**src/rtl/hazard_scoreboard_if.sv**
```systemverilog
// Hazard scoreboard bus: groups the ID-stage request signals and the pipeline
// control/status outputs of hazard_scoreboard.
//   master : ID stage side (drives instruction info, receives control)
//   slave  : hazard_scoreboard side
// Signals:
//   valid_ID, flush_ID, readReg1_IFID, readReg2_IFID, useRs1_ID, useRs2_ID,
//   branch_ID, regWrite_ID, writeReg_ID, lat_ID          (master -> slave)
//   pcWrite, write_IFID, mux_IDEX, stall, busy_vec, stall_count (slave -> master)
interface hazard_scoreboard_if #(
   parameter int unsigned N      = 5,
   parameter int unsigned LAT_W  = 3,
   parameter int unsigned PERF_W = 32
) ();
   logic                valid_ID;
   logic                flush_ID;
   logic [N-1:0]        readReg1_IFID;
   logic [N-1:0]        readReg2_IFID;
   logic                useRs1_ID;
   logic                useRs2_ID;
   logic                branch_ID;
   logic                regWrite_ID;
   logic [N-1:0]        writeReg_ID;
   logic [LAT_W-1:0]    lat_ID;

   logic                pcWrite;
   logic                write_IFID;
   logic                mux_IDEX;
   logic                stall;
   logic [2**N-1:0]     busy_vec;
   logic [PERF_W-1:0]   stall_count;

   modport master (
      output valid_ID, flush_ID, readReg1_IFID, readReg2_IFID, useRs1_ID, useRs2_ID,
             branch_ID, regWrite_ID, writeReg_ID, lat_ID,
      input  pcWrite, write_IFID, mux_IDEX, stall, busy_vec, stall_count
   );

   modport slave (
      input  valid_ID, flush_ID, readReg1_IFID, readReg2_IFID, useRs1_ID, useRs2_ID,
             branch_ID, regWrite_ID, writeReg_ID, lat_ID,
      output pcWrite, write_IFID, mux_IDEX, stall, busy_vec, stall_count
   );
endinterface

```
**src/rtl/hazard_scoreboard.sv**
```systemverilog
// Load-use / branch-operand hazard controller with a per-register countdown
// scoreboard of in-flight producers. Stall depth follows producer latency.
// Ports:
//   clk    : rising-edge clock
//   reset  : asynchronous, active-high reset
//   bus    : hazard_scoreboard_if slave (ID request in, PC/IF-ID/ID-EX control out,
//            busy vector and saturating stall-cycle counter out)
module hazard_scoreboard #(
   parameter int unsigned N      = 5,
   parameter int unsigned LAT_W  = 3,
   parameter int unsigned PERF_W = 32
) (
   input logic                clk,
   input logic                reset,
   hazard_scoreboard_if.slave bus
);
   localparam int unsigned NumRegs = 2 ** N;
   localparam int unsigned CntW    = LAT_W + 1;

   logic [CntW-1:0]   cnt_q [NumRegs];
   logic [CntW-1:0]   cnt_d [NumRegs];
   logic [PERF_W-1:0] stall_count_q, stall_count_d;

   logic [CntW-1:0]   cnt_rs1, cnt_rs2, new_cnt;
   logic              haz1, haz2, stall, issue;

   assign cnt_rs1 = cnt_q[bus.readReg1_IFID];
   assign cnt_rs2 = cnt_q[bus.readReg2_IFID];

   // Branches resolve in ID, one cycle before EX consumers, so they also
   // wait out the final countdown cycle that forwarding would cover.
   assign haz1 = bus.valid_ID & bus.useRs1_ID & (bus.readReg1_IFID != '0) &
                 (bus.branch_ID ? (cnt_rs1 != '0) : (cnt_rs1 > CntW'(1)));
   assign haz2 = bus.valid_ID & bus.useRs2_ID & (bus.readReg2_IFID != '0) &
                 (bus.branch_ID ? (cnt_rs2 != '0) : (cnt_rs2 > CntW'(1)));

   assign stall   = (haz1 | haz2) & ~bus.flush_ID;
   assign issue   = bus.valid_ID & ~stall & ~bus.flush_ID;
   assign new_cnt = CntW'(bus.lat_ID) + CntW'(1);

   always_comb begin
      for (int unsigned r = 0; r < NumRegs; r++) begin
         cnt_d[r] = (cnt_q[r] == '0) ? '0 : cnt_q[r] - CntW'(1);
         // WAW: keep the longer countdown so an older slow producer still blocks.
         if (issue && bus.regWrite_ID && (bus.writeReg_ID == N'(r)) && (new_cnt > cnt_d[r])) begin
            cnt_d[r] = new_cnt;
         end
      end
      cnt_d[0] = '0;
   end

   always_comb begin
      stall_count_d = stall_count_q;
      if (stall && (stall_count_q != '1)) begin
         stall_count_d = stall_count_q + PERF_W'(1);
      end
   end

   always_ff @(posedge clk or posedge reset) begin
      if (reset) begin
         for (int unsigned r = 0; r < NumRegs; r++) begin
            cnt_q[r] <= '0;
         end
         stall_count_q <= '0;
      end else begin
         cnt_q         <= cnt_d;
         stall_count_q <= stall_count_d;
      end
   end

   always_comb begin
      for (int unsigned r = 0; r < NumRegs; r++) begin
         bus.busy_vec[r] = (cnt_q[r] != '0);
      end
   end

   assign bus.stall       = stall;
   assign bus.pcWrite     = ~stall;
   assign bus.write_IFID  = ~stall;
   assign bus.mux_IDEX    = ~stall & ~bus.flush_ID;
   assign bus.stall_count = stall_count_q;
endmodule

```
**src/flat_wrapper.sv**
```systemverilog
// flat-port wrapper written by rule: the top's interface ports become plain ports
module hazard_scoreboard_flat 
#(
   parameter int unsigned N      = 5,
   parameter int unsigned LAT_W  = 3,
   parameter int unsigned PERF_W = 32
)
  (clk, reset, bus_valid_ID, bus_flush_ID, bus_readReg1_IFID, bus_readReg2_IFID, bus_useRs1_ID, bus_useRs2_ID, bus_branch_ID, bus_regWrite_ID, bus_writeReg_ID, bus_lat_ID, bus_pcWrite, bus_write_IFID, bus_mux_IDEX, bus_stall, bus_busy_vec, bus_stall_count);
  hazard_scoreboard_if #(.N(N), .LAT_W(LAT_W), .PERF_W(PERF_W)) bus_i ();
  input logic clk;
  input logic reset;
  input wire logic [$bits(bus_i.valid_ID)-1:0] bus_valid_ID;
  input wire logic [$bits(bus_i.flush_ID)-1:0] bus_flush_ID;
  input wire logic [$bits(bus_i.readReg1_IFID)-1:0] bus_readReg1_IFID;
  input wire logic [$bits(bus_i.readReg2_IFID)-1:0] bus_readReg2_IFID;
  input wire logic [$bits(bus_i.useRs1_ID)-1:0] bus_useRs1_ID;
  input wire logic [$bits(bus_i.useRs2_ID)-1:0] bus_useRs2_ID;
  input wire logic [$bits(bus_i.branch_ID)-1:0] bus_branch_ID;
  input wire logic [$bits(bus_i.regWrite_ID)-1:0] bus_regWrite_ID;
  input wire logic [$bits(bus_i.writeReg_ID)-1:0] bus_writeReg_ID;
  input wire logic [$bits(bus_i.lat_ID)-1:0] bus_lat_ID;
  output wire logic [$bits(bus_i.pcWrite)-1:0] bus_pcWrite;
  output wire logic [$bits(bus_i.write_IFID)-1:0] bus_write_IFID;
  output wire logic [$bits(bus_i.mux_IDEX)-1:0] bus_mux_IDEX;
  output wire logic [$bits(bus_i.stall)-1:0] bus_stall;
  output wire logic [$bits(bus_i.busy_vec)-1:0] bus_busy_vec;
  output wire logic [$bits(bus_i.stall_count)-1:0] bus_stall_count;
  assign bus_i.valid_ID = bus_valid_ID;
  assign bus_i.flush_ID = bus_flush_ID;
  assign bus_i.readReg1_IFID = bus_readReg1_IFID;
  assign bus_i.readReg2_IFID = bus_readReg2_IFID;
  assign bus_i.useRs1_ID = bus_useRs1_ID;
  assign bus_i.useRs2_ID = bus_useRs2_ID;
  assign bus_i.branch_ID = bus_branch_ID;
  assign bus_i.regWrite_ID = bus_regWrite_ID;
  assign bus_i.writeReg_ID = bus_writeReg_ID;
  assign bus_i.lat_ID = bus_lat_ID;
  assign bus_pcWrite = bus_i.pcWrite;
  assign bus_write_IFID = bus_i.write_IFID;
  assign bus_mux_IDEX = bus_i.mux_IDEX;
  assign bus_stall = bus_i.stall;
  assign bus_busy_vec = bus_i.busy_vec;
  assign bus_stall_count = bus_i.stall_count;
  hazard_scoreboard #(.N(N), .LAT_W(LAT_W), .PERF_W(PERF_W)) u_core (.clk(clk), .reset(reset), .bus(bus_i));
endmodule
```
**config.mk**
```make
export PLATFORM = ihp-sg13g2
export DESIGN_NAME = hazard_scoreboard_flat
export DESIGN_NICKNAME = d
export VERILOG_FILES = /design/src/rtl/hazard_scoreboard_if.sv /design/src/rtl/hazard_scoreboard.sv /design/src/flat_wrapper.sv
export SDC_FILE = /design/constraint.sdc
export NUM_CORES = 1
export LEC_CHECK = 0
export BUFFER_PORTS_ARGS = -buffer_cell sg13g2_buf_2
export CAP_MARGIN = 20
export CORE_ASPECT_RATIO = 0.6
export CORE_UTILIZATION = 67
export DETAILED_ROUTE_END_ITERATION = 16
export GPL_TIMING_DRIVEN = 0
export PLACE_DENSITY = 0.95
export SLEW_MARGIN = 20
export SYNTH_ARGS = -nofsm -noshare
export SYNTH_HDL_FRONTEND = slang
export SYNTH_SLANG_ARGS = --single-unit
```
**constraint.sdc**
```tcl
create_clock -name clk -period 11.1 [get_ports clk]
set_clock_uncertainty 0.1 [all_clocks]
set_input_delay 2.22 -clock clk [delete_from_list [all_inputs] [get_ports clk]]
set_output_delay 2.22 -clock clk [all_outputs]
set_load 0.05 [all_outputs]
```
**ihp-sg13g2_excerpts/config.mk**
```make
# Excerpt of ihp-sg13g2/config.mk
# A value set with ?= is a default, which the design's own settings replace.
export DONT_USE_CELLS += \
sg13g2_lgcp_1 \
sg13g2_sighold \
sg13g2_slgcp_1 \
sg13g2_dfrbp_2
export CORE_MARGIN ?= 17.5
export PLACE_DENSITY ?= 0.65
export MIN_ROUTING_LAYER    ?= Metal2
export MAX_ROUTING_LAYER    ?= Metal5
```
**ihp-sg13g2_excerpts/tech.lef**
```lef
# Excerpt of ihp-sg13g2/lef/sg13g2_tech.lef
LAYER Metal2
  TYPE ROUTING ;
  DIRECTION VERTICAL ;
  PITCH 0.48 ;
  WIDTH 0.20 ;
END Metal2
LAYER Metal3
  TYPE ROUTING ;
  DIRECTION HORIZONTAL ;
  PITCH 0.42 ;
  WIDTH 0.20 ;
END Metal3
LAYER Metal4
  TYPE ROUTING ;
  DIRECTION VERTICAL ;
  PITCH 0.48 ;
  WIDTH 0.20 ;
END Metal4
LAYER Metal5
  TYPE ROUTING ;
  DIRECTION HORIZONTAL ;
  PITCH 0.42 ;
  WIDTH 0.20 ;
END Metal5
# Excerpt of ihp-sg13g2/lef/sg13g2_stdcell.lef
SITE CoreSite
  CLASS CORE ;
  SIZE 0.48 BY 3.78 ;
END CoreSite
```
**ihp-sg13g2_excerpts/setRC.tcl**
```tcl
# Excerpt of ihp-sg13g2/setRC.tcl
# Resistance in kohm and capacitance in pF, per um of wire. Final timing uses extracted values instead.
set_layer_rc -layer Metal2 -resistance 2.53519E-03 -capacitance 1.69121E-04
set_layer_rc -layer Metal3 -resistance 1.54329E-03 -capacitance 1.82832E-04
set_layer_rc -layer Metal4 -resistance 6.31424E-04 -capacitance 1.66454E-04
set_layer_rc -layer Metal5 -resistance 6.84051E-04 -capacitance 8.57431E-05
set_wire_rc -signal -resistance 2.07259E-03 -capacitance 1.73072E-04
set_wire_rc -clock -resistance 2.48603E-03 -capacitance 1.44812E-04
```
**ihp-sg13g2_excerpts/cells.lib**
```liberty
/* Parts of the Liberty data used for synthesis and timing (excerpt, values as in the source). It
   holds, for a selection of cell families, the type with the most total area after synthesis of run
   1. Some cells of the worst setup path after synthesis of run 1 are included. Some of that path's
   arcs have their delay table, in full. Of an arc's conditions, only those that set its delay on
   the path are kept. The other tables are samples, cut to their first index points. Other cells,
   attributes and tables are omitted. */
/* ihp-sg13g2/lib/sg13g2_stdcell_typ_1p20V_25C.lib */
library (sg13g2_stdcell_typ_1p20V_25C) {
  delay_model : table_lookup;
  capacitive_load_unit (1,pf);
  leakage_power_unit : "1pW";
  time_unit : "1ns";
  voltage_unit : "1V";
  nom_temperature : 25;
  nom_voltage : 1.2;
  operating_conditions (sg13g2_stdcell_typ_1p20V_25C) {
    process : 1;
    temperature : 25;
    voltage : 1.2;
  }
  power_lut_template (POWER_7x7ds1) {
    variable_1 : input_transition_time;
    variable_2 : total_output_net_capacitance;
  }
  lu_table_template (TIMING_DELAY_7x7ds1) {
    variable_1 : input_net_transition;
    variable_2 : total_output_net_capacitance;
  }
  power_lut_template (passive_POWER_7x1ds1) {
    variable_1 : input_transition_time;
  }
  cell (sg13g2_buf_4) {
    area : 14.5152;
    pin (X) {
      direction : "output";
      function : "A";
      timing () {
        related_pin : "A";
        timing_sense : positive_unate;
        timing_type : combinational;
        cell_rise (TIMING_DELAY_7x7ds1) {
          index_1 ("0.0186, 0.0966, 0.174, 0.3294, 0.6408, 1.263, 2.5074");
          index_2 ("0.001, 0.0936, 0.156, 0.2592, 0.432, 0.72, 1.2");
          values ( \
            "0.0708627, 0.146472, 0.190494, 0.262318, 0.382614, 0.582578, 0.915767", \
            "0.112562, 0.189354, 0.233147, 0.305124, 0.425221, 0.625319, 0.958699", \
            "0.142069, 0.221334, 0.264958, 0.336668, 0.456993, 0.657009, 0.989728", \
            "0.186016, 0.270647, 0.313167, 0.384914, 0.504516, 0.704125, 1.03711", \
            "0.250398, 0.343617, 0.387176, 0.458528, 0.576566, 0.774763, 1.10751", \
            "0.343592, 0.452729, 0.497676, 0.567669, 0.685707, 0.882699, 1.21466", \
            "0.476174, 0.609273, 0.659483, 0.731131, 0.84833, 1.04444, 1.3752" \
          );
        }
      }
    }
    pin (A) {
      direction : "input";
      capacitance : 0.00370215;
      rise_capacitance : 0.0038592;
      fall_capacitance : 0.00354511;
    }
  }
  cell (sg13g2_dfrbpq_1) {
    area : 48.9888;
    cell_leakage_power : 510.516;
    pin (Q) {
      direction : "output";
      function : "IQ";
    }
    pin (CLK) {
      direction : "input";
      capacitance : 0.00276968;
      rise_capacitance : 0.00296935;
      fall_capacitance : 0.00253673;
      internal_power () {
        rise_power (passive_POWER_7x1ds1) {
          index_1 ("0.0186, 0.0966, 0.174");
          values ( \
            "0.0110468, 0.0106605, 0.0106869" \
          );
        }
      }
    }
    pin (D) {
      direction : "input";
      capacitance : 0.00141962;
      rise_capacitance : 0.00140953;
      fall_capacitance : 0.00142972;
    }
    pin (RESET_B) {
      direction : "input";
      capacitance : 0.00508666;
      rise_capacitance : 0.00509659;
      fall_capacitance : 0.00507838;
    }
    ff (IQ,IQN) {
      clear : "RESET_B'";
      clocked_on : "CLK";
      next_state : "D";
    }
  }
  cell (sg13g2_mux2_1) {
    area : 18.144;
    cell_leakage_power : 246.339;
    pin (X) {
      direction : "output";
      function : "(!S*A0)+(S*A1)";
      internal_power () {
        related_pin : "S";
        rise_power (POWER_7x7ds1) {
          index_1 ("0.0186, 0.0966");
          index_2 ("0.001, 0.0234");
          values ( \
            "0.00907677, 0.00945737", \
            "0.00898543, 0.00934673" \
          );
        }
      }
    }
    pin (A0) {
      direction : "input";
      capacitance : 0.00278055;
      rise_capacitance : 0.00282301;
      fall_capacitance : 0.00273808;
    }
    pin (A1) {
      direction : "input";
      capacitance : 0.00288461;
      rise_capacitance : 0.0029269;
      fall_capacitance : 0.00284232;
    }
    pin (S) {
      direction : "input";
      capacitance : 0.00505031;
      rise_capacitance : 0.00509659;
      fall_capacitance : 0.00500403;
    }
  }
  cell (sg13g2_nand3_1) {
    area : 9.072;
    pin (Y) {
      direction : "output";
      function : "!(A*B*C)";
      timing () {
        related_pin : "A";
        timing_sense : negative_unate;
        timing_type : combinational;
        cell_fall (TIMING_DELAY_7x7ds1) {
          index_1 ("0.0186, 0.0966, 0.174, 0.3294, 0.6408, 1.263, 2.5074");
          index_2 ("0.001, 0.0234, 0.039, 0.0648, 0.108, 0.18, 0.3");
          values ( \
            "0.0439296, 0.180243, 0.273306, 0.426913, 0.684112, 1.11264, 1.82685", \
            "0.0694206, 0.217081, 0.310674, 0.464647, 0.722055, 1.15111, 1.86538", \
            "0.0856332, 0.252329, 0.347774, 0.502035, 0.759518, 1.18809, 1.90242", \
            "0.108146, 0.311207, 0.416124, 0.575859, 0.834069, 1.2623, 1.97746", \
            "0.140848, 0.401689, 0.527262, 0.708536, 0.98259, 1.41476, 2.12781", \
            "0.187646, 0.531913, 0.692326, 0.915855, 1.23504, 1.70455, 2.43509", \
            "0.254861, 0.712685, 0.926169, 1.21319, 1.61689, 2.17871, 2.99382" \
          );
        }
      }
    }
    pin (A) {
      direction : "input";
      capacitance : 0.00287977;
      rise_capacitance : 0.00291574;
      fall_capacitance : 0.0028438;
    }
    pin (B) {
      direction : "input";
      capacitance : 0.00300949;
      rise_capacitance : 0.00311491;
      fall_capacitance : 0.00290407;
    }
    pin (C) {
      direction : "input";
      capacitance : 0.00297917;
      rise_capacitance : 0.00310025;
      fall_capacitance : 0.00285809;
    }
  }
  cell (sg13g2_o21ai_1) {
    area : 9.072;
    cell_leakage_power : 126.64;
    pin (Y) {
      direction : "output";
      function : "!((A1+A2)*B1)";
      timing () {
        related_pin : "B1";
        timing_sense : negative_unate;
        timing_type : combinational;
        when : "(!A1 * A2)";
        cell_fall (TIMING_DELAY_7x7ds1) {
          index_1 ("0.0186, 0.0966, 0.174, 0.3294, 0.6408, 1.263, 2.5074");
          index_2 ("0.001, 0.0234, 0.039, 0.0648, 0.108, 0.18, 0.3");
          values ( \
            "0.0305325, 0.125421, 0.189685, 0.295857, 0.473533, 0.769475, 1.2627", \
            "0.0513187, 0.164905, 0.230136, 0.336448, 0.514298, 0.81075, 1.30396", \
            "0.0623565, 0.198658, 0.268314, 0.376429, 0.554242, 0.850408, 1.34397", \
            "0.0764785, 0.250706, 0.332275, 0.450627, 0.633447, 0.929889, 1.42266", \
            "0.0946925, 0.325776, 0.429484, 0.57201, 0.778373, 1.08925, 1.58432", \
            "0.116567, 0.429012, 0.565673, 0.750947, 1.00547, 1.36629, 1.89842", \
            "0.139551, 0.558188, 0.747135, 0.995308, 1.33004, 1.78661, 2.42144" \
          );
        }
      }
    }
    pin (A1) {
      direction : "input";
      capacitance : 0.00337155;
      rise_capacitance : 0.00346418;
      fall_capacitance : 0.00327892;
    }
    pin (A2) {
      direction : "input";
      capacitance : 0.0033406;
      rise_capacitance : 0.00352754;
      fall_capacitance : 0.00315366;
    }
    pin (B1) {
      direction : "input";
      capacitance : 0.00320963;
      rise_capacitance : 0.00329962;
      fall_capacitance : 0.00311964;
    }
  }
}
```
==> Word-level counts from Yosys, hierarchy flattened <==
Cells that the tools add are included.
{ "word_totals": {"ff_bits": 156, "input_bits": 26, "output_inout_bits": 68, "elab_cells": 347} }
{ "classes": {"addsub": 33, "order_cmp": 35, "eq_ne": 32, "muxes": 70, "bitwise": 15, "n_reduce_logical": 130} }
{ "op_table": {"columns": ["op", "count"], "rows": [
  ["4-bit 2-to-1 mux", 66],
  ["4-bit nonzero test", 33],
  ["4-bit greater-than comparator", 31],
  ["4-bit logical NOT", 31],
  ["4-bit by 1-bit subtractor with 4-bit output (second input constant)", 31],
  ["5-bit equality test (second input constant)", 16],
  ["1-bit logical AND", 64],
  ["4-bit binary-select mux with 5-bit select", 2],
  ["5-bit by 4-bit equality test with 1-bit output (second input constant)", 8],
  ["32-bit by 1-bit adder with 32-bit output (second input constant)", 1],
  ["32-bit != test (second input constant)", 1],
  ["5-bit by 3-bit equality test with 1-bit output (second input constant)", 4],
  ["6-bit greater-or-equal comparator (second input constant)", 2],
  ["5-bit NOT with 6-bit output", 2],
  ["1-bit bitwise AND", 10],
  ["5-bit by 2-bit equality test with 1-bit output (second input constant)", 2],
  ["5-bit nonzero test", 2],
  ["4-bit by 1-bit greater-than comparator with 1-bit output (second input constant)", 2],
  ["5-bit by 1-bit equality test with 1-bit output (second input constant)", 1],
  ["3-bit by 1-bit adder with 4-bit output (second input constant)", 1],
  ["1-bit 2-to-1 mux", 2],
  ["1-bit NOT", 2],
  ["1-bit OR", 1]
]} }

==> Depth between registers and ports, before layout <==
Gate-level depths: netlist of run 1.
{ "logic_depth": {"depth_word": 16, "mapped_depth": 14, "mapped_depth_nobuf": 9} }

==> Worst setup path after synthesis of run 1 <==
No wires, ideal clock.
{ "synth_timing": {"kind": "input to output", "from": "in bus_readReg1_IFID[0]", "to": "out bus_stall", "arrival_time_ps": 3902, "required_ps": 8780, "setup_slack_ps": 4878, "path_stages": 12, "n_path_buf": 4, "path_cell_list": "buf_2 -> buf_2 -> mux4_1 -> a221oi_1 -> o21ai_1 -> o21ai_1 -> nand3_1 -> nand2_1 -> buf_4 -> buf_2 -> nand2_1 -> inv_1"} }
{ "synth_between": {"elab_chain_len": 9, "word_cells_on_any_way": 12, "cone_classes": "order compare: 1; mux: 4; bitwise: 5; reduce/logical: 2"} }
{ "synth_rtl": {"columns": ["element", "line_no", "source"], "rows": [
  ["from (decl)", "flat_wrapper.sv:14", "input wire logic [$bits(bus_i.readReg1_IFID)-1:0] bus_readReg1_IFID;"],
  ["5-bit NOT with 6-bit output (implied by the code)", "hazard_scoreboard.sv:27", "assign cnt_rs1 = cnt_q[bus.readReg1_IFID];"],
  ["4-bit binary-select mux with 5-bit select", "hazard_scoreboard.sv:27", null],
  ["4-bit 2-to-1 mux (implied by the code) (2 in series)", "hazard_scoreboard.sv:27", null],
  ["4-bit by 1-bit greater-than comparator with 1-bit output or 4-bit nonzero test (tied branches)", "hazard_scoreboard.sv:33", "(bus.branch_ID ? (cnt_rs1 != '0) : (cnt_rs1 > CntW'(1)));"],
  ["1-bit 2-to-1 mux", "hazard_scoreboard.sv:33", null],
  ["1-bit bitwise AND (*)", "hazard_scoreboard.sv:32", "assign haz1 = bus.valid_ID & bus.useRs1_ID & (bus.readReg1_IFID != '0) &"],
  ["1-bit OR (*)", "hazard_scoreboard.sv:37", "assign stall = (haz1 | haz2) & ~bus.flush_ID;"],
  ["1-bit bitwise AND (*)", "hazard_scoreboard.sv:37", null],
  ["to (decl)", "flat_wrapper.sv:25", "output wire logic [$bits(bus_i.stall)-1:0] bus_stall;"]
]} }
Every way passes the cells marked *; elsewhere a longest branch is shown, timed or not. The select of a mux whose other input is x is not followed.

==> Final worst setup path of run 1 <==
{ "layout_timing": {"from": "in bus_readReg1_IFID[2]", "to": "out bus_write_IFID"} }
{ "layout_between": {"elab_chain_len": 10, "word_cells_on_any_way": 13, "cone_classes": "order compare: 1; mux: 4; bitwise: 6; reduce/logical: 2"} }
{ "layout_rtl": {"columns": ["element", "line_no", "source"], "rows": [
  ["5-bit NOT with 6-bit output (implied by the code)", "hazard_scoreboard.sv:27", null],
  ["4-bit binary-select mux with 5-bit select", "hazard_scoreboard.sv:27", null],
  ["4-bit 2-to-1 mux (implied by the code) (2 in series)", "hazard_scoreboard.sv:27", null],
  ["4-bit by 1-bit greater-than comparator with 1-bit output or 4-bit nonzero test (tied branches)", "hazard_scoreboard.sv:33", null],
  ["1-bit 2-to-1 mux", "hazard_scoreboard.sv:33", null],
  ["1-bit bitwise AND (*)", "hazard_scoreboard.sv:32", null],
  ["1-bit OR (*)", "hazard_scoreboard.sv:37", null],
  ["1-bit bitwise AND (*)", "hazard_scoreboard.sv:37", null],
  ["1-bit NOT (*)", "hazard_scoreboard.sv:79", "assign bus.write_IFID = ~stall;"],
  ["to (decl)", "flat_wrapper.sv:23", "output wire logic [$bits(bus_i.write_IFID)-1:0] bus_write_IFID;"]
]} }
Marks and branches as above.

==> The excerpt's cells in the synthesized netlist of run 1 <==
{ "synth_cell_usage": {"columns": ["cell", "count", "total_area_um2"], "rows": [
  ["dfrbpq_1", 156, 7642.3],
  ["mux2_1", 112, 2032.1],
  ["o21ai_1", 178, 1614.8],
  ["nand3_1", 61, 553.4],
  ["buf_4", 17, 246.8],
  ["other types (34)", 1181, 11048.6],
  ["all cells", 1705, 23137.9]
]} }

==> Worst setup path after synthesis of run 1, arc by arc <==
No wires, ideal clock.
{ "synth_launch": {"kind": "input to output", "port_arrival_ns": 2.2200} }
{ "synth_path_arcs": {"columns": ["cell", "pins", "edges", "input_slew_ns", "fanout", "load_cap_pF", "arc_delay_ns", "t_out_ns"], "rows": [
  ["buf_2", "A to X", "rise to rise", 0.0000, 4, 0.0168, 0.0712, 2.2912],
  ["buf_2", "A to X", "rise to rise", 0.0450, 10, 0.0392, 0.1274, 2.4186],
  ["mux4_1", "S0 to X", "rise to fall", 0.0895, 1, 0.0030, 0.2379, 2.6565],
  ["a221oi_1", "A2 to Y", "fall to rise", 0.0385, 1, 0.0033, 0.1469, 2.8034],
  ["o21ai_1", "B1 to Y", "rise to fall", 0.1115, 1, 0.0031, 0.0646, 2.8680],
  ["o21ai_1", "B1 to Y", "fall to rise", 0.0475, 1, 0.0029, 0.0423, 2.9103],
  ["nand3_1", "A to Y", "rise to fall", 0.0743, 2, 0.0053, 0.0901, 3.0004],
  ["nand2_1", "B to Y", "fall to rise", 0.0769, 1, 0.0039, 0.0555, 3.0560],
  ["buf_4", "A to X", "rise to rise", 0.0407, 8, 0.0394, 0.1141, 3.1701],
  ["buf_2", "A to X", "rise to rise", 0.0562, 10, 0.0309, 0.1203, 3.2904],
  ["nand2_1", "B to Y", "rise to fall", 0.0739, 4, 0.0583, 0.2976, 3.5880],
  ["inv_1", "A to Y", "fall to rise", 0.3307, 1, 0.0500, 0.3139, 3.9019]
]} }
{ "synth_path_end": {"arrival_time_ns": 3.9019, "required_ns": 8.7800, "setup_slack_ns": 4.8781} }

==> metrics.md, run 1 <==
| Metric | Value |
|---|---|
| Status | `complete, but fails checks` |
| Failing checks | `fanout limit` |
| Depth of the worst register-to-register path | `16` |
| Achievable clock frequency | `about 140 MHz` |
| Share of cell area taken by muxes after synthesis | `0.0994` |
| Routability-driven placement congestion ratio | `about 0.66` |
| Commonest non-fill, non-tap cell in the layout | `sg13g2_buf_1` |
| Dominant cell type by area after synthesis | `sg13g2_dfrbpq_1` |
| Via count of the first global-routing pass | `about 14000` |
| Count of final max-slew check failures | `0` |
| # resized after CTS | `0` |
| Cells after synthesis | `approximately 1700` |
| Die footprint | `between 40000 and 50000 um^2` |
| Share of the synthesized netlist area taken by xor and xnor gates | `0.0201` |
| Final number of hold-violating endpoints | `0` |
| # diodes | `0` |
| Internal power consumption | `1.40 mW` |
| Required time at the endpoint of the critical path | `approximately 8.8 ns` |
| Final setup violating endpoints | `0` |
| Port-buffer cells | `75` |
| All-Layer GR Usage | `0.192` |
| Ratio of final minimum period to clock period | `0.662` |
| Sequential element share of the synthesized area | `0.330` |
| Wirelength, routed | `73200 um` |
| Worst Tran Pin Value | `0.593 ns` |
| Tap Cells | `0` |
| Sw Pwr | `approximately 540 uW` |
| Hold Path Cell Cnt | `1` |
| Maximum number of pins on one net before global-route repair | `17` |
| Avg Inst Size Synth | `13.6 um^2` |
| Maximum net fanout on the critical path | `8` |
| Post-route setup TNS | `0 ns` |
| Sequential fraction of design power | `0.431` |
| Bufs on Longest Clock Path | `3` |
| Power share of the clock group | `0.332` |
| Number of max-fanout violations in the final report | `1` |
| RSZ-0062 raised after global routing | `no` |
| Arrival time reported for the critical path endpoint | `just over 5 ns` |
| Endpoint type of the worst setup path | `output port` |
| Period minus WS final | `7.35 ns` |
| Switching part of the total | `0.276` |
| Final std cells w/o fill | `approximately 1900` |
| Post-synthesis simple-gate area fraction | `0.255` |
| TritonCTS clock tree | `built` |
| Remaining max-slew budget at the tightest pin | `0.763` |
| Clock transition time at the flip-flop clock pins of the worst setup and hold paths | `roughly 0.030 ns` |
| Detailed-placement wirelength estimate | `54500 um` |
| Static leakage | `673 nW` |
| Max-capacitance violation count | `0` |
| Net count, final | `between 1500 and 2000` |
| Cell variety after synth | `39` |
| Number of remaining DRC errors | `0` |
| Number of nets in the synthesized netlist | `~1700` |
| Share of the synthesized area in the top cell type | `0.330` |
| Final core area utilization | `0.781` |
| H-Tree Level Count | `5` |
| Most area-consuming cells after synthesis | `sg13g2_dfrbpq_1 (33%), sg13g2_mux2_1 (8.8%), sg13g2_o21ai_1 (7.0%)` |
| Antenna violations before repair | `0` |
| Post-CTS Repair Setup Buffers | `0` |
| Area of the mapped netlist | `around 23000 um^2` |
| Quantity of hold-fixing buffers added after cts | `0` |
| Ratio of routed vias to standard cells | `about 7.7` |
| Average wire per standard cell | `37.6 um` |
| Overflow left after global routing | `0` |
| Portion of total power attributed to combinational logic | `0.237` |
| Yosys reg bits | `~160` |
| Fraction of the mapped netlist area in compound gates | `0.171` |
| Area growth syn-to-layout | `13.0%` |
| Warnings from Yosys | `1` |
| Type of origin of the critical path | `input pin` |
| Final total power | `slightly below 2 mW` |
| Initial standard-cell utilization of the core | `0.691` |
| Placed cells | `1891` |
| Ports | `94` |
| Post-DRT Antenna Nets | `0` |
| Row count | `37` |
| Worst hold-check path type | `reg -> reg` |
| Horiz. Die Dim | `between 200 and 300 um` |
| Clock Tree Root | `sg13g2_buf_8` |
| Layout fillers | `between 1000 and 1500` |
| Pre-Repair DR Iteration Count | `7` |
| Worst setup path category | `in -> out` |
| Fraction of final layout cells sized beyond drive strength 1 | `0.133` |
| Die Ht | `179 um` |
| Worst VDD drop | `around 1500 uV` |
| Initial DRC Count | `~2100` |
| Power per cell area | `between 70 and 80 nW/um^2` |
| Largest family of logic cells by synthesized area | `simple AND/OR/NAND/NOR gates` |
| Most used cells in the layout excluding fill and tap cells | `sg13g2_buf_1 (274), sg13g2_o21ai_1 (178), sg13g2_nand2_1 (162), sg13g2_dfrbpq_1 (156), sg13g2_buf_2 (147)` |
| DR vias | `~15000` |
| Total CTS buffers | `slightly below 50` |
| Source-to-sink clock delay at the later pin of the worst-skew pair | `roughly 0.38 ns` |
| Wire length of the first global-routing pass | `roughly 110000 um` |
| R2R Setup Slk | `slightly below 8 ns` |
| Area of the core | `33500 um^2` |
| # clock sinks | `approximately 160` |
[worst max-delay path, cell delays in order]
cell	delay (ns)
sg13g2_buf_8	0.06
sg13g2_buf_1	0.26
sg13g2_buf_4	0.20
sg13g2_buf_1	0.20
sg13g2_buf_4	0.18
sg13g2_buf_1	0.22
sg13g2_o21ai_1	0.12
sg13g2_a21oi_1	0.16
sg13g2_nor4_1	0.10
sg13g2_o21ai_1	0.14
sg13g2_nand3_1	0.15
sg13g2_nand2_1	0.07
sg13g2_buf_4	0.17
sg13g2_buf_2	0.15
sg13g2_buf_1	0.22
sg13g2_nand2_1	0.17
sg13g2_buf_1	0.10
sg13g2_buf_2	0.13
[synth_stat cells, drive strengths merged]
cell    instances
buf           265
o21ai         178
nand2         166
dfrbpq        156
nor2          138
mux2          112
a21oi         105
nor3           84
inv            82
nand3          61
nand2b         47
a221oi         42
a21o           36
nor2b          34
a22oi          30
nand4          26
nor4           24
or2            24
xor2           23
and2           15
and4           13
nand3b         12
xnor2           9
mux4            7
or3             7
and3            5
or4             3
tielo           1
[layout make-up]
type                    count  area, um^2  area share
plain buffers             265        2410      0.0922
clock buffers              49        1500      0.0575
clock inverters             4        21.8    0.000833
inverters                  82         448      0.0171
multi-input cells        1201       12600       0.483
flip-flops and latches    156        7640       0.292
tie cells                   1        7.26    0.000278
repair buffers            186        1490      0.0568
[power by group through the flow]
stage               Combinational (mW)  Clock, mW  Sequential (mW)
finish                           0.460      0.644            0.835
global route                     0.479      0.663            0.836
CTS                              0.445      0.635            0.834
detailed placement               0.434          0            0.839
global placement                 0.401          0            0.846
floorplan                        0.283          0            0.862
[flip-flops by register name, indices dropped and copies added, names as in the netlist]
register	cells
u_core.bus.stall_count	32
u_core.cnt_q	124
[path summary, 6_finish.rpt]
kind                                                         from                                     end
min                        u_core.bus.stall_count[12]$_DFFE_PP0P_  u_core.bus.stall_count[12]$_DFFE_PP0P_
min in group asynchronous                                   reset             u_core.cnt_q[122]$_DFF_PP0_
max reg2reg                            u_core.cnt_q[34]$_DFF_PP0_              u_core.cnt_q[87]$_DFF_PP0_
min reg2reg                u_core.bus.stall_count[12]$_DFFE_PP0P_  u_core.bus.stall_count[12]$_DFFE_PP0P_
max                                          bus_readReg1_IFID[2]                          bus_write_IFID
max in group asynchronous                                   reset   u_core.bus.stall_count[1]$_DFFE_PP0P_
[logic make-up after synthesis]
family,after synthesis
other,1
AND/OR/NAND/NOR,659
buffers and inverters,347
flip-flops,156
multiplexers,119
AO/OA/AOI/OAI,391
XOR/XNOR,32
[metrics by stage]
stage          worst slack [ns]  area [um^2]  hold slack, ns
2_1_floorplan              4.88        23100           0.247
3_3_place_gp               4.77        23800           0.177
4_1_cts                    3.95        26200           0.198
5_1_grt                    3.75        26200           0.208
3_5_place_dp               4.08        24600           0.177
6_report                   3.75        26200           0.199
[metal layers]
layer | track usage | wire [um]
Metal5 | 0.0304 | 4240
Metal4 | 0.0500 | 11500
Metal3 | 0.289 | 30100
Metal2 | 0.416 | 27300
No activity file was read; power rests on OpenSTA's default activity.
==> inputs of run 2 (changes only) <==
--- a/config.mk
+++ b/config.mk
@@ -8,7 +8,7 @@
 export BUFFER_PORTS_ARGS = -buffer_cell sg13g2_buf_2
 export CAP_MARGIN = 20
 export CORE_ASPECT_RATIO = 0.6
-export CORE_UTILIZATION = 67
+export CORE_UTILIZATION = 63
 export DETAILED_ROUTE_END_ITERATION = 16
 export GPL_TIMING_DRIVEN = 0
 export PLACE_DENSITY = 0.95
==> constraint.sdc (replaced) <==
create_clock -name clk -period 6.93 [get_ports clk]
set_clock_uncertainty 0.1 [all_clocks]
set_input_delay 1.386 -clock clk [delete_from_list [all_inputs] [get_ports clk]]
set_output_delay 1.386 -clock clk [all_outputs]
set_load 0.05 [all_outputs]
==> run 2 against run 1 <==
The flow still finishes with violations (fanout limit); setup slack worse by 2.5 ns; flip-flop and latch count unchanged; worst hold slack lost 0.0081 ns; cell area about the same; combinational power grew 58%; clock power up 58%; via count fell by 2.1%; core utilization decreased by 4.3 points; register-to-register slack worse by 4.0 ns; first-iteration DRC count increased by 6.4%; sequential share of layout area barely moved.
==> metrics.md, run 2 (synthesis gave the netlist of run 1 again) <==
| Metric | Value |
|---|---|
| Status | `complete, but fails checks (unchanged)` |
| Footprint of the flip-flops and latches | `7640 um^2 (unchanged)` |
| Area growth syn-to-layout | `13.0% (about the same)` |
| Crit path capture | `bus_write_IFID (unchanged)` |
| Startpoint of the worst-slack reg-to-reg timing path | `u_core.cnt_q[5]$_DFF_PP0_ (was u_core.cnt_q[34]$_DFF_PP0_)` |
| Period minus WS final | `around 5.7 ns` |
| Tap Cells | `0 (unchanged)` |
| Depth of the critical timing path with buffers and inverters included | `18 (unchanged)` |
| RSZ-0062 raised after global routing | `no (unchanged)` |
| Die Ht | `183 um (was 179 um)` |
| Post-Place Setup Slack | `1.51 ns (was 4.08 ns)` |
| Final setup margin | `1.24 ns (was 3.75 ns)` |
| Number of remaining DRC errors | `0 (unchanged)` |
| Crit-path slowest cell | `sg13g2_buf_1 (unchanged)` |
| Die footprint | `51800 um^2 (was 49200 um^2)` |
| Placed cell areas | `24600 um^2 (about the same)` |
| TritonCTS clock tree | `built (unchanged)` |
| Portion of total power attributed to combinational logic | `0.236 (was 0.237)` |
| Global routing's busiest layer | `Metal2 (unchanged)` |
| Max stage delay on crit path | `0.25 ns (was 0.26 ns)` |
| Achievable clock frequency | `176 MHz` |
| Arrival time reported for the critical path endpoint | `4.21 ns (was 5.03 ns)` |
| # clock sinks | `156 (unchanged)` |
| Bufs on Longest Clock Path | `3 (unchanged)` |
| Post-DRT Antenna Nets | `0 (unchanged)` |
| Ratio of routed vias to standard cells | `7.57 (was 7.73)` |
| Horiz. Die Dim | `282 um (was 275 um)` |
| Clock Tree Root | `sg13g2_buf_8 (unchanged)` |
| Post-route setup TNS | `0 ns (unchanged)` |
| Maximum net fanout on the critical path | `8 (unchanged)` |
| Number of max-fanout violations in the final report | `1 (unchanged)` |
| Ratio of final minimum period to clock period | `0.821` |
| Commonest non-fill, non-tap cell in the layout | `sg13g2_buf_1 (unchanged)` |
| Quantity of hold-fixing buffers added after cts | `0 (unchanged)` |
| Required time at the endpoint of the critical path | `5.44 ns (was 8.78 ns)` |
| Final instance area | `26100 um^2 (was 26200 um^2)` |
| Ports | `94 (unchanged)` |
| Power share of the clock group | `0.330 (was 0.332)` |
| Worst setup path category | `in -> out (unchanged)` |
| Worst setup path startpoint | `bus_readReg1_IFID[2] (unchanged)` |
| Static leakage | `779 nW (was 673 nW)` |
| Metal4 Usage GRT | `0.0340 (was 0.0500)` |
| Wire length on Metal3 | `30500 um (was 30100 um)` |
| Largest register by flop count | `u_core.cnt_q (unchanged)` |
| Most used cells in the layout excluding fill and tap cells | `sg13g2_buf_1 (273), sg13g2_o21ai_1 (178), sg13g2_nand2_1 (162), sg13g2_dfrbpq_1 (156), sg13g2_buf_2 (147) (was sg13g2_buf_1 (274), sg13g2_o21ai_1 (178), sg13g2_nand2_1 (162), sg13g2_dfrbpq_1 (156), sg13g2_buf_2 (147))` |
| Row count | `38 (was 37)` |
| Maximum number of pins on one net before global-route repair | `17 (unchanged)` |
| Switching part of the total | `0.270 (was 0.276)` |
| Final setup violating endpoints | `0 (unchanged)` |
| Metal4 routed WL | `9870 um (was 11500 um)` |
| Endpoint type of the worst setup path | `output port (unchanged)` |
| Detailed-placement wirelength estimate | `54200 um (was 54500 um)` |
| Total CTS buffers | `49 (unchanged)` |
| Count of final max-slew check failures | `0 (unchanged)` |
| Remaining max-slew budget at the tightest pin | `0.766 (was 0.763)` |
| Metal2 wire length | `26800 um (was 27300 um)` |
| Sw Pwr | `830 uW (was 535 uW)` |
| All-Layer GR Usage | `0.180 (was 0.192)` |
| Port-buffer cells | `75 (unchanged)` |
| R2R Setup Slk | `3.81 ns (was 7.85 ns)` |
| Type of origin of the critical path | `input pin (unchanged)` |
| Layout fillers | `1521 (was 1290)` |
| Initial standard-cell utilization of the core | `0.653 (was 0.691)` |
| Worst Tran Pin Value | `0.586 ns (was 0.593 ns)` |
| Power per cell area | `118 nW/um^2 (was 74.1 nW/um^2)` |
| Area taken by multi-input logic gates | `12600 um^2 (unchanged)` |
| Overflow left after global routing | `0 (unchanged)` |
| Wirelength, routed | `71700 um (was 73200 um)` |
| Fraction of final layout cells sized beyond drive strength 1 | `0.133 (about the same)` |
| Internal power consumption | `2.25 mW (was 1.40 mW)` |
| Family with the most delay on the worst path | `buffers and inverters (unchanged)` |
| Max-capacitance violation count | `0 (unchanged)` |
| Clock transition time at the flip-flop clock pins of the worst setup and hold paths | `0.03 ns (about the same)` |
| Source-to-sink clock delay at the later pin of the worst-skew pair | `0.38 ns (about the same)` |
| Initial DRC Count | `2202 (was 2070)` |
| Pre-Repair DR Iteration Count | `6 (was 7)` |
| Depth of the worst register-to-register path | `15 (was 16)` |
| Post-CTS Repair Setup Buffers | `0 (unchanged)` |
| Fraction of Metal2 tracks used by global routing | `0.383 (was 0.416)` |
| # resized after CTS | `0 (unchanged)` |
| # diodes | `0 (unchanged)` |
| Worst hold-check path type | `reg -> reg (unchanged)` |
| H-Tree Level Count | `5 (unchanged)` |
| Via count of the first global-routing pass | `13700 (was 13800)` |
| Worst reg2reg path endpoint | `u_core.cnt_q[23]$_DFF_PP0_ (was u_core.cnt_q[87]$_DFF_PP0_)` |
| Crit path top cell by count | `sg13g2_buf_1 (unchanged)` |
| Average wire per standard cell | `36.9 um (was 37.6 um)` |
| Area of the core | `35400 um^2 (was 33500 um^2)` |
| Failing checks | `fanout limit (unchanged)` |
| DR vias | `14700 (was 15000)` |
| Metal3 Usage GRT | `0.286 (was 0.289)` |
| Wire length of the first global-routing pass | `105000 um (was 107000 um)` |
| Worst VDD drop | `2960 uV (was 1500 uV)` |
| Number of flip-flops under the largest register name | `124 (unchanged)` |
| Net count, final | `1967 (was 1968)` |
| WP buf/inv | `11 (unchanged)` |
| Routability-driven placement congestion ratio | `0.628 (was 0.656)` |
| Sequential fraction of design power | `0.434 (was 0.431)` |
| Antenna violations before repair | `0 (unchanged)` |
| Final number of hold-violating endpoints | `0 (unchanged)` |
| Cell Chain, Critical Path | `buf_8, buf_1, buf_4, buf_1, buf_4, buf_1, o21ai_1, a21oi_1, nor4_1, o21ai_1, nand3_1, nand2_1, buf_4, buf_2, buf_1, nand2_1, buf_1, buf_2 (unchanged)` |
run 2: stage by stage:
stage / power (mW) / util / std cells / hold slack (ns)
final: 3.08 / 0.738 / 1943 / 0.190
after floorplan: 1.83 / - / 1705 / 0.247
after global placement: 2.00 / 0.672 / 1780 / 0.177
after detailed placement: 2.03 / 0.695 / 1890 / 0.182
after global routing: 3.15 / 0.738 / 1943 / 0.209
after CTS: 3.05 / 0.738 / 1943 / 0.195
run 2: layout make-up:
type	instances	share of cell area
multi-input cells	1201	0.483
repair buffers	185	0.0566
flip-flops and latches	156	0.292
tie cells	1	0.000278
clock inverters	4	0.000833
inverters	82	0.0171
plain buffers	265	0.0922
clock buffers	49	0.0575
run 2: worst min path at each step:
stage                                           start                                     end  slack [ns]  cells past startpoint
3_3_place_gp   u_core.bus.stall_count[22]$_DFFE_PP0P_  u_core.bus.stall_count[22]$_DFFE_PP0P_        0.18                      1
4_1_cts         u_core.bus.stall_count[4]$_DFFE_PP0P_   u_core.bus.stall_count[4]$_DFFE_PP0P_        0.20                      1
5_1_grt         u_core.bus.stall_count[4]$_DFFE_PP0P_   u_core.bus.stall_count[4]$_DFFE_PP0P_        0.21                      1
2_1_floorplan              u_core.cnt_q[27]$_DFF_PP0_              u_core.cnt_q[27]$_DFF_PP0_        0.25                      3
6_report       u_core.bus.stall_count[13]$_DFFE_PP0P_  u_core.bus.stall_count[13]$_DFFE_PP0P_        0.19                      1
3_5_place_dp    u_core.bus.stall_count[4]$_DFFE_PP0P_   u_core.bus.stall_count[4]$_DFFE_PP0P_        0.18                      1
run 2: power groups by stage:
stage	Combinational [mW]	Sequential, mW	Clock (mW)
after floorplan	0.453	1.38	0
after global placement	0.642	1.35	0
after detailed placement	0.691	1.34	0
after CTS	0.704	1.33	1.01
after global routing	0.763	1.34	1.05
final	0.727	1.34	1.02
run 2: worst reg2reg max path, stage by stage, from the launching register on:
cell and delay, ns:
sg13g2_dfrbpq_1 0.16, sg13g2_buf_2 0.07, sg13g2_buf_1 0.14, sg13g2_nor3_1 0.50, sg13g2_a21oi_1 0.18, sg13g2_nor4_1 0.22
sg13g2_o21ai_1 0.13, sg13g2_nand3_1 0.10, sg13g2_and2_1 0.11, sg13g2_buf_4 0.10, sg13g2_buf_8 0.08, sg13g2_buf_1 0.24
sg13g2_buf_4 0.18, sg13g2_buf_1 0.25, sg13g2_nand2_1 0.26, sg13g2_o21ai_1 0.15
run 2: per-layer routing:
layer / share of wire / vias up
Metal5: 0.063 / -
Metal4: 0.14 / 287
Metal3: 0.42 / 1483
Metal2: 0.37 / 6547
Metal1: - / 6398
==> inputs of run 3 (changes only) <==
--- a/config.mk
+++ b/config.mk
@@ -8,10 +8,10 @@
 export BUFFER_PORTS_ARGS = -buffer_cell sg13g2_buf_2
 export CAP_MARGIN = 20
 export CORE_ASPECT_RATIO = 0.6
-export CORE_UTILIZATION = 63
+export CORE_UTILIZATION = 56
 export DETAILED_ROUTE_END_ITERATION = 16
 export GPL_TIMING_DRIVEN = 0
-export PLACE_DENSITY = 0.95
+export PLACE_DENSITY = 0.9
 export SLEW_MARGIN = 20
 export SYNTH_ARGS = -nofsm -noshare
 export SYNTH_HDL_FRONTEND = slang
==> constraint.sdc (replaced) <==
create_clock -name clk -period 5.15 [get_ports clk]
set_clock_uncertainty 0.1 [all_clocks]
set_input_delay 1.03 -clock clk [delete_from_list [all_inputs] [get_ports clk]]
set_output_delay 1.03 -clock clk [all_outputs]
set_load 0.05 [all_outputs]
==> run 3 against run 2 <==
The flow still finishes with violations (fanout limit); cell area stayed put; worst hold slack better by 0.00086 ns; flip-flop and latch count unchanged; critical path depth did not move.
==> metrics.md, run 3 (synthesis gave the netlist of run 1 again) <==
| Metric | Value |
|---|---|
| Status | `complete, but fails checks (unchanged)` |
| Failing checks | `fanout limit (unchanged)` |
| Worst setup path category | `in -> out (unchanged)` |
| Ratio of routed vias to standard cells | `7.29 (was 7.57)` |
| Worst hold start | `u_core.bus.stall_count[4]$_DFFE_PP0P_ (was u_core.bus.stall_count[13]$_DFFE_PP0P_)` |
| Required time at the endpoint of the critical path | `4.02 ns (was 5.44 ns)` |
| # resized after CTS | `0 (unchanged)` |
| Final total power | `4.13 mW (was 3.08 mW)` |
| Final std cells w/o fill | `1943 (unchanged)` |
| Area growth syn-to-layout | `13.0% (unchanged)` |
| Total CTS buffers | `49 (unchanged)` |
| Detailed-placement wirelength estimate | `53900 um (was 54200 um)` |
| Area of the core | `40600 um^2 (was 35400 um^2)` |
| RSZ-0062 raised after global routing | `no (unchanged)` |
| Final setup violating endpoints | `0 (unchanged)` |
| Die Ht | `192 um (was 183 um)` |
| Largest register by flop count | `u_core.cnt_q (unchanged)` |
| Endpoint type of the worst setup path | `output port (unchanged)` |
| Pre-Repair DR Iteration Count | `5 (was 6)` |
| All-Layer GR Usage | `0.156 (was 0.180)` |
| Count of final max-slew check failures | `0 (unchanged)` |
| Fraction of final layout cells sized beyond drive strength 1 | `0.133 (unchanged)` |
| Type of origin of the critical path | `input pin (unchanged)` |
| Quantity of hold-fixing buffers added after cts | `0 (unchanged)` |
| Max-capacitance violation count | `0 (unchanged)` |
| Final number of hold-violating endpoints | `0 (unchanged)` |
| Post-Route Hold Slack | `0.191 ns (was 0.190 ns)` |
| Ports | `94 (unchanged)` |
| Startpoint of the worst-slack reg-to-reg timing path | `u_core.cnt_q[5]$_DFF_PP0_ (unchanged)` |
| Commonest non-fill, non-tap cell in the layout | `sg13g2_buf_1 (unchanged)` |
| H-Tree Level Count | `5 (unchanged)` |
| Average wire per standard cell | `35.4 um (was 36.9 um)` |
| Source-to-sink clock delay at the later pin of the worst-skew pair | `0.39 ns (was 0.38 ns)` |
| Remaining max-slew budget at the tightest pin | `0.762 (was 0.766)` |
| Metal2 wire length | `26700 um (was 26800 um)` |
| Post-DRT Antenna Nets | `0 (unchanged)` |
| Worst VDD drop | `2880 uV (was 2960 uV)` |
| Maximum number of pins on one net before global-route repair | `17 (unchanged)` |
| Die footprint | `57200 um^2 (was 51800 um^2)` |
| Port-buffer cells | `75 (unchanged)` |
| Most used cells in the layout excluding fill and tap cells | `sg13g2_buf_1 (273), sg13g2_o21ai_1 (178), sg13g2_nand2_1 (162), sg13g2_dfrbpq_1 (156), sg13g2_buf_2 (147) (unchanged)` |
| Overflow left after global routing | `0 (unchanged)` |
| # clock sinks | `156 (unchanged)` |
| Initial DRC Count | `1622 (was 2202)` |
| Worst reg2reg path endpoint | `u_core.cnt_q[87]$_DFF_PP0_ (was u_core.cnt_q[23]$_DFF_PP0_)` |
| Wire length on Metal3 | `31300 um (was 30500 um)` |
| Period minus WS final | `4.86 ns` |
| Ratio of final minimum period to clock period | `0.945` |
| Clock transition time at the flip-flop clock pins of the worst setup and hold paths | `0.03 ns (about the same)` |
| Hold Path Cell Cnt | `1 (unchanged)` |
| Maximum net fanout on the critical path | `8 (unchanged)` |
| Number of flip-flops under the largest register name | `124 (unchanged)` |
| Row count | `41 (was 38)` |
| Endpoint of the worst hold-timing path | `u_core.bus.stall_count[4]$_DFFE_PP0P_ (was u_core.bus.stall_count[13]$_DFFE_PP0P_)` |
| R2R Setup Slk | `1.99 ns (was 3.81 ns)` |
| Worst Tran Pin Value | `0.597 ns (was 0.586 ns)` |
| Metal4 routed WL | `7660 um (was 9870 um)` |
| Antenna violations before repair | `0 (unchanged)` |
| Net count, final | `1967 (unchanged)` |
| Routability-driven placement congestion ratio | `0.636 (was 0.628)` |
| Placed cells | `1890 (unchanged)` |
| Depth of the worst register-to-register path | `15 (unchanged)` |
| Bufs on Longest Clock Path | `3 (unchanged)` |
| Number of max-fanout violations in the final report | `1 (unchanged)` |
| Arrival time reported for the critical path endpoint | `3.73 ns (was 4.21 ns)` |
| Initial standard-cell utilization of the core | `0.570 (was 0.653)` |
| TritonCTS clock tree | `built (unchanged)` |
| Clock Tree Root | `sg13g2_buf_8 (unchanged)` |
| Wirelength, routed | `68900 um (was 71700 um)` |
| # diodes | `0 (unchanged)` |
| Horiz. Die Dim | `297 um (was 282 um)` |
| Wire length of the first global-routing pass | `101000 um (was 105000 um)` |
| Number of remaining DRC errors | `0 (unchanged)` |
| Post-CTS Repair Setup Buffers | `0 (unchanged)` |
| Tap Cells | `0 (unchanged)` |
| Power per cell area | `158 nW/um^2 (was 118 nW/um^2)` |
| Achievable clock frequency | `206 MHz` |
| Worst hold-check path type | `reg -> reg (unchanged)` |
| Static leakage | `1090 nW (was 779 nW)` |
| DR vias | `14200 (was 14700)` |
| Via count of the first global-routing pass | `13500 (was 13700)` |
## run 3: cell counts in the layout (fill, tap and decap cells not counted)
No cell type changed its count.
## run 3: routing by layer
| layer | track usage | share of wire | vias to the layer above |
|---|---|---|---|
| Metal4 | 0.0200 | 0.11 | 203 |
| Metal5 | 0.0182 | 0.047 | - |
| Metal2 | 0.327 | 0.39 | 6324 |
| Metal3 | 0.265 | 0.45 | 1241 |
| Metal1 | - | - | 6398 |
## run 3: cell type report
cell class	count	area (um^2)
Buffer	265	2410
Clock buffer	49	1500
Clock inverter	4	21.8
Fill cell	2029	14500
Inverter	82	448
Multi-Input combinational cell	1201	12600
Sequential cell	156	7640
Tie cell	1	7.26
Timing Repair Buffer	185	1480
## run 3: stage by stage
step                      TNS (ns)  setup WS (ns)  area [um^2]   util
after global placement       -4.37        -0.0977        23800  0.586
after floorplan                  0           1.16        23100      -
after global routing             0          0.198        26100  0.644
final                            0          0.286        26100  0.644
after detailed placement         0          0.463        24600  0.606
after CTS                        0          0.445        26100  0.644
## run 3: how the worst max path moves through the flow
stage | start | endpoint | slack [ns] | cells past startpoint
2_1_floorplan | reset | u_core.bus.stall_count[0]$_DFFE_PP0P_ | 1.16 | 1
3_3_place_gp | reset | u_core.cnt_q[38]$_DFF_PP0_ | -0.1 | 2
3_5_place_dp | bus_readReg1_IFID[2] | bus_write_IFID | 0.46 | 18
4_1_cts | bus_readReg1_IFID[2] | bus_write_IFID | 0.44 | 18
5_1_grt | bus_readReg1_IFID[2] | bus_write_IFID | 0.20 | 18
6_report | bus_readReg1_IFID[2] | bus_write_IFID | 0.29 | 18
## run 3: worst max-delay path, stage by stage
cell and delay [ns]:
sg13g2_buf_8 0.06, sg13g2_buf_1 0.25, sg13g2_buf_4 0.20, sg13g2_buf_1 0.25, sg13g2_buf_4 0.18, sg13g2_buf_1 0.19
sg13g2_o21ai_1 0.09, sg13g2_a21oi_1 0.12, sg13g2_nor4_1 0.09, sg13g2_o21ai_1 0.15, sg13g2_nand3_1 0.14, sg13g2_nand2_1 0.07
sg13g2_buf_4 0.16, sg13g2_buf_2 0.12, sg13g2_buf_1 0.22, sg13g2_nand2_1 0.17, sg13g2_buf_1 0.10, sg13g2_buf_2 0.13
## run 3: where the power goes
| group | total [mW] | internal (mW) | switching, mW |
|---|---|---|---|
| Sequential | 1.80 | 1.77 | 0.0264 |
| Clock | 1.36 | 0.924 | 0.440 |
| Combinational | 0.965 | 0.330 | 0.635 |
